$ cat config.mk
export PLATFORM = ihp-sg13g2
export DESIGN_NAME = fir_sample_scheduler
export DESIGN_NICKNAME = d
export VERILOG_FILES = /design/src/rtl/fir_sample_scheduler.sv
export SDC_FILE = /design/constraint.sdc
export NUM_CORES = 1
export LEC_CHECK = 0
export ABC_AREA = 1
export BUFFER_PORTS_ARGS = -buffer_cell sg13g2_buf_2
export CAP_MARGIN = 25
export CORE_MARGIN = 18
export CORE_UTILIZATION = 45
export CTS_CLUSTER_DIAMETER = 150
export DETAILED_ROUTE_END_ITERATION = 10
export HOLD_SLACK_MARGIN = 0.15
export PLACE_DENSITY = 0.65
export SYNTH_ARGS = -nofsm -noshare
export SYNTH_HDL_FRONTEND = slang
export SYNTH_SLANG_ARGS = --single-unit
$ cat constraint.sdc
create_clock -name clk -period 3.35 [get_ports clk]
set_input_delay 0.5025 -clock clk [delete_from_list [all_inputs] [get_ports clk]]
set_output_delay 0.5025 -clock clk [all_outputs]
set_load 0.03 [all_outputs]
$ cat src/rtl/fir_sample_scheduler.sv
// Sample FIFO, filter handshake sequencer and result holding register for the FIR datapath.
// Optional feature: define FIR_SCHED_STATS_EN to build the completed-sample counter.
module fir_sample_scheduler #(
    parameter int FIFO_DEPTH = 4,
    parameter int TIMEOUT    = 255
) (
    input  logic        clk,
    input  logic        n_rst,
    input  logic        sample_valid,
    input  logic [15:0] sample_in,
    output logic        sample_ready,
    input  logic        coeff_req,
    output logic        coeff_grant,
    output logic        new_coefficient_set,
    output logic [15:0] sample_data,
    output logic        data_ready,
    input  logic        modwait,
    input  logic [15:0] fir_out,
    input  logic        err,
    output logic        result_valid,
    output logic [15:0] result_data,
    output logic        result_err,
    input  logic        result_ack,
    output logic        overrun,
    output logic        timeout_err,
    input  logic        clear_flags,
    output logic [15:0] sample_count
);
    localparam int AW = $clog2(FIFO_DEPTH);
    localparam int CW = AW + 1;

    typedef enum logic [2:0] {
        IDLE, ISSUE, BUSY, DONE, RELOAD_START, RELOAD_DONE
    } state_t;

    state_t        state_reg;
    logic [15:0]   fifo_mem [FIFO_DEPTH];
    logic [AW-1:0] wr_ptr_reg, rd_ptr_reg;
    logic [CW-1:0] count_reg, count_next;
    logic          sample_ready_reg;
    logic [15:0]   timer_reg;
    logic [15:0]   sample_data_reg;
    logic          data_ready_reg, coeff_grant_reg;
    logic          result_valid_reg, result_err_reg;
    logic [15:0]   result_data_reg;
    logic          overrun_reg, timeout_err_reg;
    logic          push, pop, fifo_empty, timed_state, timeout_hit, capture, overrun_set;

    assign fifo_empty  = (count_reg == '0);
    assign push        = sample_valid & sample_ready_reg;
    // Reload requests take priority, so a pop only happens when no reload is pending.
    assign pop         = (state_reg == IDLE) & ~coeff_req & ~fifo_empty;
    assign count_next  = count_reg + CW'(push) - CW'(pop);
    assign timed_state = (state_reg == BUSY) | (state_reg == DONE) |
                         (state_reg == RELOAD_START) | (state_reg == RELOAD_DONE);
    assign timeout_hit = timed_state & (timer_reg == 16'(TIMEOUT - 1));
    assign capture     = (state_reg == DONE) & ~modwait & ~timeout_hit;
    assign overrun_set = capture & result_valid_reg & ~result_ack;

    generate
        for (genvar gi = 0; gi < FIFO_DEPTH; gi++) begin : g_fifo_entry
            always_ff @(posedge clk) begin
                if (push && wr_ptr_reg == AW'(gi))
                    fifo_mem[gi] <= sample_in;
            end
        end
    endgenerate

    always_ff @(posedge clk or negedge n_rst) begin
        if (!n_rst) begin
            wr_ptr_reg       <= '0;
            rd_ptr_reg       <= '0;
            count_reg        <= '0;
            sample_ready_reg <= 1'b1;
        end else begin
            if (push)
                wr_ptr_reg <= wr_ptr_reg + AW'(1);
            if (pop)
                rd_ptr_reg <= rd_ptr_reg + AW'(1);
            count_reg        <= count_next;
            sample_ready_reg <= (count_next != CW'(FIFO_DEPTH));
        end
    end

    always_ff @(posedge clk or negedge n_rst) begin
        if (!n_rst) begin
            state_reg       <= IDLE;
            timer_reg       <= '0;
            sample_data_reg <= '0;
            data_ready_reg  <= 1'b0;
            coeff_grant_reg <= 1'b0;
        end else begin
            data_ready_reg  <= 1'b0;
            coeff_grant_reg <= 1'b0;
            case (state_reg)
                IDLE: begin
                    if (coeff_req) begin
                        state_reg       <= RELOAD_START;
                        coeff_grant_reg <= 1'b1;
                        timer_reg       <= '0;
                    end else if (pop) begin
                        state_reg       <= ISSUE;
                        sample_data_reg <= fifo_mem[rd_ptr_reg];
                        data_ready_reg  <= 1'b1;
                    end
                end
                ISSUE: begin
                    state_reg <= BUSY;
                    timer_reg <= '0;
                end
                BUSY: begin
                    timer_reg <= timer_reg + 16'd1;
                    if (timeout_hit)  state_reg <= IDLE;
                    else if (modwait) state_reg <= DONE;
                end
                DONE: begin
                    timer_reg <= timer_reg + 16'd1;
                    if (timeout_hit || !modwait) state_reg <= IDLE;
                end
                RELOAD_START: begin
                    timer_reg <= timer_reg + 16'd1;
                    if (timeout_hit)  state_reg <= IDLE;
                    else if (modwait) state_reg <= RELOAD_DONE;
                end
                RELOAD_DONE: begin
                    timer_reg <= timer_reg + 16'd1;
                    if (timeout_hit || !modwait) state_reg <= IDLE;
                end
                default: state_reg <= IDLE;
            endcase
        end
    end

    // Flag set events win over a simultaneous clear_flags.
    always_ff @(posedge clk or negedge n_rst) begin
        if (!n_rst) begin
            result_valid_reg <= 1'b0;
            result_data_reg  <= '0;
            result_err_reg   <= 1'b0;
            overrun_reg      <= 1'b0;
            timeout_err_reg  <= 1'b0;
        end else begin
            if (capture) begin
                result_valid_reg <= 1'b1;
                result_data_reg  <= fir_out;
                result_err_reg   <= err;
            end else if (result_ack) begin
                result_valid_reg <= 1'b0;
            end
            if (overrun_set)      overrun_reg <= 1'b1;
            else if (clear_flags) overrun_reg <= 1'b0;
            if (timeout_hit)      timeout_err_reg <= 1'b1;
            else if (clear_flags) timeout_err_reg <= 1'b0;
        end
    end

`ifdef FIR_SCHED_STATS_EN
    logic [15:0] sample_count_reg;

    always_ff @(posedge clk or negedge n_rst) begin
        if (!n_rst)
            sample_count_reg <= '0;
        else
            sample_count_reg <= (clear_flags ? 16'd0 : sample_count_reg) + 16'(capture);
    end

    assign sample_count = sample_count_reg;
`else
    assign sample_count = '0;
`endif

    assign sample_ready        = sample_ready_reg;
    assign coeff_grant         = coeff_grant_reg;
    assign new_coefficient_set = coeff_grant_reg;
    assign sample_data         = sample_data_reg;
    assign data_ready          = data_ready_reg;
    assign result_valid        = result_valid_reg;
    assign result_data         = result_data_reg;
    assign result_err          = result_err_reg;
    assign overrun             = overrun_reg;
    assign timeout_err         = timeout_err_reg;

endmodule
==> results of run 1 <==
-- report_power, final --
| part | switching, uW | internal, uW | total, uW |
|---|---|---|---|
| registers | 228 | 2980 | 3200 |
| logic | 935 | 581 | 1520 |
| clock network | 557 | 1410 | 1970 |
-- per-stage QoR --
stage,hold WS [ns],cells,power (uW)
final,0.2774,814,6690
after CTS,0.2686,814,6726
after global placement,0.2740,764,4684
after detailed placement,0.2800,764,4732
after floorplan,0.2604,689,4248
after global routing,0.2812,814,6998
-- worst max-delay path: cells and delay by family, from the launching register on --
family | cells | cell delay (ns)
simple gates | 6 | 0.68
buf+inv | 3 | 0.54
mux | 1 | 0.21
flops | 1 | 0.21
-- layer usage --
layer,GRT usage,vias up,part of all wire
Metal5,0,-,0
Metal4,0.002880,0,0.019
Metal3,0.1176,63,0.47
Metal2,0.1626,1983,0.51
Metal1,-,2414,-
-- logic make-up after synthesis --
kind of cell	count (synthesis)	share of synthesized area
mux	33	0.05683
buf+inv	116	0.07181
other cells	2	0.001378
flops	129	0.5998
simple gates	171	0.1269
compound gates	150	0.1295
xor+xnor	10	0.01378
-- final timing paths --
kind,from,to,slack (ns),depth (start not counted)
setup / recovery,state_reg[2],result_data[0],1.58,10
hold / removal,rd_ptr_reg[1],rd_ptr_reg[1],0.28,1
setup reg to reg,state_reg[2],result_data[0],1.58,10
hold reg to reg,rd_ptr_reg[1],rd_ptr_reg[1],0.28,1
max in group asynchronous,n_rst,timer_reg[8],2.15,4
min in group asynchronous,n_rst,result_data[11],0.38,1
-- cell usage in the layout, fill, tap and decap left out, types with 33 or more instances in the layout --
cell type | synthesis | routed
buf_1 | 42 | 43
buf_2 | 3 | 79
nor2_1 | 39 | 39
o21ai_1 | 122 | 122
tiehi | 1 | 64
mux2_1 | 33 | 33
nand2_1 | 90 | 90
buf_8 | 2 | 33
dfrbpq_1 | 129 | 129
inv_1 | 68 | 69
-- final cells by class --
class	count	share of cell area
sequential	129	0.4765
multi-input combinational	364	0.2598
clock buffer	49	0.1134
timing repair buffer	122	0.07758
tie	80	0.04378
inverter	69	0.02846
clock inverter	1	0.0004105
==> qor.csv, run 1 <==
metric;value;unit
outcome;finished with violations;
failing checks;max-fanout violations;
Final ANT Viol Nets;0;
Slew HR;0.8635;
Post-CTS Setup Bufs;0;
routed wl Metal4;358;um
total area of multi-input combinational cells;0.003446;sq mm
Post-Syn Area;0.01054;sq mm
critical path type;register to register;
drt first-iter violations;225;
Largest Register;fifo_mem;
H-tree Lvls;5;
initial core utilization;0.4565;
wire per inst;22.60;um
gr usage total;0.06945;
largest net degree at the start of global routing;17;
placed instance area;0.01175;sq mm
routed wire length;18400;um
Seq cells post-synth;129;
HP Class;register to register;
vias in the first global route;4620;
RSZ-0062 raised after global routing;no;
Final Util;0.5746;
Peak VDD IR;6.261;mV
max-fanout violation count;1;
drc violations;0;
Worst EP required;3.59;ns
Lkg Pwr;0.7036;uW
Final setup viols;0;
Max-cap violations;0;
Die ar.;0.03573;sq mm
share of the synthesized area in the top cell type;0.5998;
synth unique cells;25;
initial antenna violation count;0;
global-route wire length before repair;29080;um
Post-synth top cells;dfrbpq_1 (129), o21ai_1 (122), nand2_1 (90);
Post-CTS Hold Buffers;0;
P&R area growth vs syn;25.86;%
Syn Inst Count;611;
slew at the pin with the worst max-slew slack;0.3424;ns
Metal3 Wirelength;8659;um
max reg flops;64;
largest cells by area after synthesis;dfrbpq_1 (60%), o21ai_1 (11%), nand2_1 (6.2%);
YS warnings;1;
Final Hold Fails;0;
worst path arrival time;2.01;ns
setup TNS;0;ns
final instance area;0.01326;sq mm
Clock Tree Root;buf_8;
total grt overflow;0;
HPWL Detailed;13940;um
layout cell share with drive strength beyond 1;0.1622;
drt first pass iters;4;
vias;4460;
Core Area;0.02308;sq mm
CTS sink count;129;
CTS tree;done;
Placement Setup Slack;1.485;ns
most frequent cell after synthesis;dfrbpq_1;
die width;189.0;um
Final Critical Period;1.767;ns
Via density;5.479;
slack of the critical path;1.583;ns
CTS Buf Count;49;
CP Capture Type;register;
sequential cell area;0.006320;sq mm
PD cells;504.5;mW/mm^2
row count;40;
routability congestion estimate;0.5504;
I/O pin count;96;
fillers;1211;
Layout Skew;0.006085;ns
Most used DFF post-synth;dfrbpq_1;
Die H;189.0;um
fmax;0.5660;GHz
Worst-Skew Late Latency;0.37;ns
port bufs;79;
# Taps;0;
Synth area leader;dfrbpq_1;
slowest CP cell;nor2_1;
CP startpoint kind;register;
Slew Viols, Final;0;
Nets;855;
syn_area_per_cell;17.24;sq um
register area share after synthesis;0.5998;
fin crit share;0.5274;
crit path max fanout;8;
clock buffer depth;3;
Clock Pin Slew Worst Setup and Hold Paths;0.02;ns
Critical Path Most Common Cell;nand2_1;
CP cell instances;nor2_2 -> inv_1 -> nand2_1 -> nor3_1 -> nand2_1 -> nand2_1 -> nor2_1 -> buf_1 -> buf_1 -> mux2_1;
cts repair resizes;0;
Crit path largest cell delay;0.29;ns
Inserted Diodes;0;
DRT Metal2 WL;9377;um
No activity file was read; power rests on OpenSTA's default activity.
==> run 2: changes to the inputs <==
- clock period: 3.35 -> 1.8 ns (I/O delays scaled with it)
==> run 2 against run 1 <==
The flow still finishes with violations (max-fanout violations); core utilization grew 2.1 points; flip-flop and latch count unchanged; design area is 3.7% higher; setup slack lost 1.3 ns; hold slack got worse by 0.12 ns; cell count is 4.2% higher; clock-buffer cell count stayed put; combinational power rose by 91%; total power rose by 87%; non-clock buffer count is 34 higher.
==> qor.csv, run 2 (synthesis gave the netlist of run 1 again) <==
metric;value;unit;change
P&R area growth vs syn;30.57;%;was 25.86%
Crit path largest cell delay;0.29;ns;about the same
Largest Register;fifo_mem;;unchanged
# Taps;0;;unchanged
placed instance area;0.01182;sq mm;was 0.01175 sq mm
die width;189.0;um;unchanged
slew at the pin with the worst max-slew slack;0.3474;ns;was 0.3424 ns
fin cells;848;;was 814
Clock Tree Root;buf_8;;unchanged
Hold Path Sink;fifo_mem[3][10];;was rd_ptr_reg[1]
most frequent cells in the layout;dfrbpq_1 (129), o21ai_1 (122), nand2_1 (90);;unchanged
initial core utilization;0.4565;;unchanged
slowest CP cell;nor2_1;;unchanged
Inserted Diodes;0;;unchanged
CTS Buf Count;49;;unchanged
routed wl Metal4;268;um;was 358 um
R2R Setup Slk;0.31;ns;was 1.58 ns
drc violations;0;;unchanged
max-fanout violation count;1;;unchanged
cts repair resizes;0;;unchanged
Top Layer Used;Metal4;;unchanged
port bufs;79;;unchanged
Layout Skew;0.009411;ns;was 0.006085 ns
Die ar.;0.03573;sq mm;unchanged
Hold Path Depth;3;;was 1
failing checks;max-fanout violations;;unchanged
RSZ-0062 raised after global routing;no;;unchanged
placed cells;772;;was 764
Slew HR;0.8614;;was 0.8635
Worst EP required;2.05;ns;was 3.59 ns
Die H;189.0;um;unchanged
CTS sink count;129;;unchanged
row count;40;;unchanged
total grt overflow;0;;unchanged
drt first pass iters;4;;unchanged
Final ANT Viol Nets;0;;unchanged
CTS tree;done;;unchanged
CP cell instances;nor2_2 -> inv_1 -> nand2_1 -> nor3_1 -> nand2_1 -> nand2_1 -> nor2_1 -> buf_4 -> mux2_1;;was nor2_2 -> inv_1 -> nand2_1 -> nor3_1 -> nand2_1 -> nand2_1 -> nor2_1 -> buf_1 -> buf_1 -> mux2_1
Nets;889;;was 855
Final Hold Fails;0;;unchanged
CP Capture Type;register;;unchanged
drt first-iter violations;147;;was 225
clock buffer depth;3;;unchanged
Tot Pwr;12520;uW;was 6690 uW
max reg flops;64;;unchanged
Slew Viols, Final;0;;unchanged
fin crit share;0.8302;;was 0.5274
gr usage total;0.07425;;was 0.06945
Final Critical Period;1.494;ns;was 1.767 ns
vias in the first global route;4890;;was 4620
H-tree Lvls;5;;unchanged
commonest non-fill, non-tap cell in the layout;dfrbpq_1;;unchanged
largest net degree at the start of global routing;17;;unchanged
Via density;5.463;;was 5.479
crit path max fanout;8;;unchanged
Crit Reg-Reg Startpoint;state_reg[2];;unchanged
Metal3 Wirelength;8906;um;was 8659 um
outcome;finished with violations;;unchanged
vias;4633;;was 4460
R2R depth;9;;was 10
RR Endpoint;result_data[0];;unchanged
fillers;1193;;was 1211
min-delay src;sample_in[10];;was rd_ptr_reg[1]
routability congestion estimate;0.5548;;was 0.5504
HPWL Detailed;14210;um;was 13940 um
I/O pin count;96;;unchanged
critical path type;register to register;;unchanged
worst path arrival time;1.74;ns;was 2.01 ns
Final setup viols;0;;unchanged
HP Class;input port to register;;was register to register
Peak VDD IR;11.93;mV;was 6.261 mV
routed wire length;19350;um;was 18400 um
global-route wire length before repair;31120;um;was 29080 um
setup TNS;0;ns;unchanged
final instance area;0.01376;sq mm;was 0.01326 sq mm
initial antenna violation count;0;;unchanged
fmax;0.6692;GHz;was 0.5660 GHz
Clock Pin Slew Worst Setup and Hold Paths;0.03;ns;was 0.02 ns
Final Util;0.5961;;was 0.5746
Max-cap violations;0;;unchanged
Lkg Pwr;0.6857;uW;was 0.7036 uW
wire per inst;22.81;um;was 22.60 um
layout cell share with drive strength beyond 1;0.1604;;was 0.1622
Critical Path Most Common Cell;nand2_1;;unchanged
CP startpoint kind;register;;unchanged
Core Area;0.02308;sq mm;unchanged
Worst-Skew Late Latency;0.37;ns;about the same
DRT Metal2 WL;10170;um;was 9377 um
PD cells;910.3;mW/mm^2;was 504.5 mW/mm^2
==> run 2: worst max-delay path: cells and delay by family, from the launching register on <==
| family | cells | cell delay (ns) |
|---|---|---|
| simple gates | 6 | 0.69 |
| buf+inv | 2 | 0.30 |
| flops | 1 | 0.21 |
| mux | 1 | 0.17 |
==> run 2: power by group <==
| group | total [uW] | switching [uW] | internal, uW |
|---|---|---|---|
| clock network | 3660 | 1030 | 2630 |
| registers | 5960 | 423 | 5540 |
| logic | 2900 | 1770 | 1130 |
| total | 12500 | 3220 | 9300 |
==> run 2: timing repair <==
item,CTS,global route
endpoints found under the setup margin,0,0
setup buffers,0,0
endpoints found under the hold margin,40,0
hold buffers,26,0
==> run 2: routing by layer <==
metal / GRT usage / vias up
Metal5: 0 / -
Metal4: 0.0003757 / 0
Metal3: 0.1213 / 70
Metal2: 0.1822 / 2077
Metal1: - / 2486
==> run 2: stage by stage <==
step                worst slack [ns]  hold WS (ns)
finish                        0.3057        0.1533
global route                  0.1526        0.1556
CTS                           0.2998        0.1505
detailed placement            0.3231        0.2837
global placement              0.3883        0.2709
floorplan                     0.6186        0.2604
==> run 2: worst max-delay path by stage <==
stage	from	end	slack (ns)	depth (start not counted)
after floorplan	coeff_req	sample_data[0]	0.62	6
after global routing	state_reg[2]	result_data[0]	0.15	9
final	state_reg[2]	result_data[0]	0.31	9
after global placement	state_reg[2]	result_data[14]	0.39	9
after CTS	state_reg[2]	result_data[12]	0.30	9
after detailed placement	state_reg[2]	result_data[12]	0.32	9
==> run 2: final cells by class <==
type / count / area, sq um / area share
sequential: 129 / 6320 / 0.4594
timing repair buffer: 156 / 1524 / 0.1108
clock inverter: 1 / 5.443 / 0.0003957
multi-input combinational: 364 / 3446 / 0.2505
inverter: 69 / 377.4 / 0.02743
tie: 80 / 580.6 / 0.04221
clock buffer: 49 / 1504 / 0.1093
==> run 3: changes to the inputs <==
- PLACE_DENSITY: 0.65 -> 0.68
- clock period: 1.8 -> 1.2 ns (I/O delays scaled with it)
==> run 3 against run 2 <==
The flow finishes with violations (max-fanout violations, negative setup slack); sequential share of layout area down 2.4 points; design area increased by 5.8%; die area did not move; setup slack lost 0.35 ns; via count is 5.0% higher; clock skew grew 0.00066 ns; cell count increased by 6.5%; core utilization grew 3.4 points; total power rose by 54%; non-clock buffer count increased by 55; sequential power rose by 51%; critical path type unchanged; critical endpoint is now result_data[10].
==> qor.csv, run 3 (synthesis gave the netlist of run 1 again) <==
metric;value;unit;change
Worst-Skew Late Latency;0.37;ns;about the same
Clock Tree Root;buf_8;;unchanged
Final Util;0.6304;;was 0.5961
CTS tree;done;;unchanged
port bufs;79;;unchanged
Max-cap violations;0;;unchanged
drt first-iter violations;228;;was 147
drc violations;0;;unchanged
die width;189.0;um;unchanged
largest net degree at the start of global routing;17;;unchanged
clock buffer depth;3;;unchanged
drt first pass iters;4;;unchanged
critical path capture point;result_data[10];;was result_data[0]
fmax;0.8069;GHz;was 0.6692 GHz
most frequent cells in the layout;dfrbpq_1 (123), o21ai_1 (122), buf_2 (93);;was dfrbpq_1 (129), o21ai_1 (122), nand2_1 (90)
slack of the critical path;-0.03931;ns;was 0.3057 ns
gr usage total;0.07614;;was 0.07425
worst setup path startpoint;state_reg[2];;unchanged
critical path type;register to register;;unchanged
fin cells;903;;was 848
Core Area;0.02308;sq mm;unchanged
Nets;944;;was 889
Slew HR;0.9066;;was 0.8614
HP Class;input port to register;;unchanged
initial core utilization;0.4565;;unchanged
Layout Skew;0.01007;ns;was 0.009411 ns
CTS Buf Count;49;;unchanged
R2R Setup Slk;-0.04;ns;was 0.31 ns
Top Usage Layer GRT;Metal2;;unchanged
RR Endpoint;result_data[10];;was result_data[0]
max-fanout violation count;1;;unchanged
initial antenna violation count;0;;unchanged
CP Capture Type;register;;unchanged
vias in the first global route;5034;;was 4890
Peak VDD IR;16.95;mV;was 11.93 mV
I/O pin count;96;;unchanged
vias;4863;;was 4633
WHS;0.1559;ns;was 0.1533 ns
failing checks;max-fanout violations, negative setup slack;;was max-fanout violations
R2R depth;12;;was 9
wire per inst;22.82;um;was 22.81 um
Final ANT Viol Nets;0;;unchanged
Final Hold Fails;0;;unchanged
crit path max fanout;8;;unchanged
slew at the pin with the worst max-slew slack;0.2342;ns;was 0.3474 ns
total area of multi-input combinational cells;0.003562;sq mm;was 0.003446 sq mm
Via density;5.385;;was 5.463
min-delay src;sample_valid;;was sample_in[10]
Largest Register;fifo_mem;;unchanged
routability congestion estimate;0.5492;;was 0.5548
sequential cell area;0.006330;sq mm;was 0.006320 sq mm
Clock Pin Slew Worst Setup and Hold Paths;0.02;ns;was 0.03 ns
# Taps;0;;unchanged
Inserted Diodes;0;;unchanged
P&R area growth vs syn;38.09;%;was 30.57%
Crit Reg-Reg Startpoint;state_reg[2];;unchanged
row count;40;;unchanged
CTS sink count;129;;unchanged
Lkg Pwr;0.6578;uW;was 0.6857 uW
Die ar.;0.03573;sq mm;unchanged
routed wire length;20610;um;was 19350 um
GRT Metal3 Usage;0.1195;;was 0.1213
worst path arrival time;1.48;ns;was 1.74 ns
max reg flops;64;;unchanged
HPWL Detailed;14480;um;was 14210 um
PD cells;1325;mW/mm^2;was 910.3 mW/mm^2
commonest non-fill, non-tap cell in the layout;dfrbpq_1;;unchanged
CP startpoint kind;register;;unchanged
fin crit share;1.033;;was 0.8302
outcome;finished with violations;;unchanged
Slew Viols, Final;0;;unchanged
RSZ-0062 raised after global routing;yes;;was no
fillers;1099;;was 1193
Worst EP required;1.44;ns;was 2.05 ns
Die H;189.0;um;unchanged
Placement Setup Slack;-0.04657;ns;was 0.3231 ns
global-route wire length before repair;31910;um;was 31120 um
GR Util Metal4;0.001879;;was 0.0003757
Hold Path Depth;5;;was 3
Final setup viols;16;;was 0
placed cells;802;;was 772
Final Critical Period;1.239;ns;was 1.494 ns
GR Layer Usage Metal2;0.1917;;was 0.1822
total grt overflow;0;;unchanged
H-tree Lvls;5;;unchanged
layout cell share with drive strength beyond 1;0.2137;;was 0.1604
-- run 3: cell type report --
type	instances	area share
timing repair buffer	211	0.1498
clock inverter	1	0.0003741
tie	80	0.03991
clock buffer	49	0.1034
multi-input combinational	364	0.2448
inverter	69	0.02669
sequential	129	0.4351
-- run 3: repair_timing --
item | CTS | global route
setup buffers | 6 | 8
setup endpoints to repair | 21 | 53
endpoints found under the hold margin | 87 | 0
resized for setup | 7 | 38
pin swaps | 6 | 18
hold buffers | 38 | 0
-- run 3: worst min-delay path by stage --
stage / slack, ns / to
after floorplan: 0.26 / rd_ptr_reg[1]
after global placement: 0.27 / rd_ptr_reg[1]
after detailed placement: 0.28 / rd_ptr_reg[1]
after CTS: 0.19 / wr_ptr_reg[0]
after global routing: 0.17 / wr_ptr_reg[1]
final: 0.16 / wr_ptr_reg[1]
-- run 3: per-stage QoR --
stage	instance area, sq um	total power [uW]	setup TNS [ns]
after floorplan	11100	11860	0
after global placement	12110	13270	0
after detailed placement	12110	13450	-0.5109
after CTS	14310	19130	-0.02178
after global routing	14550	20160	-1.724
final	14550	19270	-0.3906
-- run 3: metal layers --
metal / vias up / wire (um)
Metal1: 2599 / -
Metal2: 2170 / 11270
Metal3: 90 / 8830
Metal4: 4 / 502
Metal5: - / 8
-- run 3: critical path, stage by stage, from the launching register on --
cell and delay [ns]:
dfrbpq_2 0.18, nor2_2 0.08, buf_1 0.10, buf_1 0.09, inv_2 0.05, nand2_2 0.04
nor3_2 0.04, nand2_2 0.05, nand2_2 0.06, nor2_2 0.08, buf_8 0.10, buf_8 0.09
mux2_1 0.16
-- run 3: where the power goes --
part / switching (uW) / internal, uW
Sequential: 641 / 8320
Combinational: 2830 / 2000
Clock: 1540 / 3940
Total: 5010 / 14300
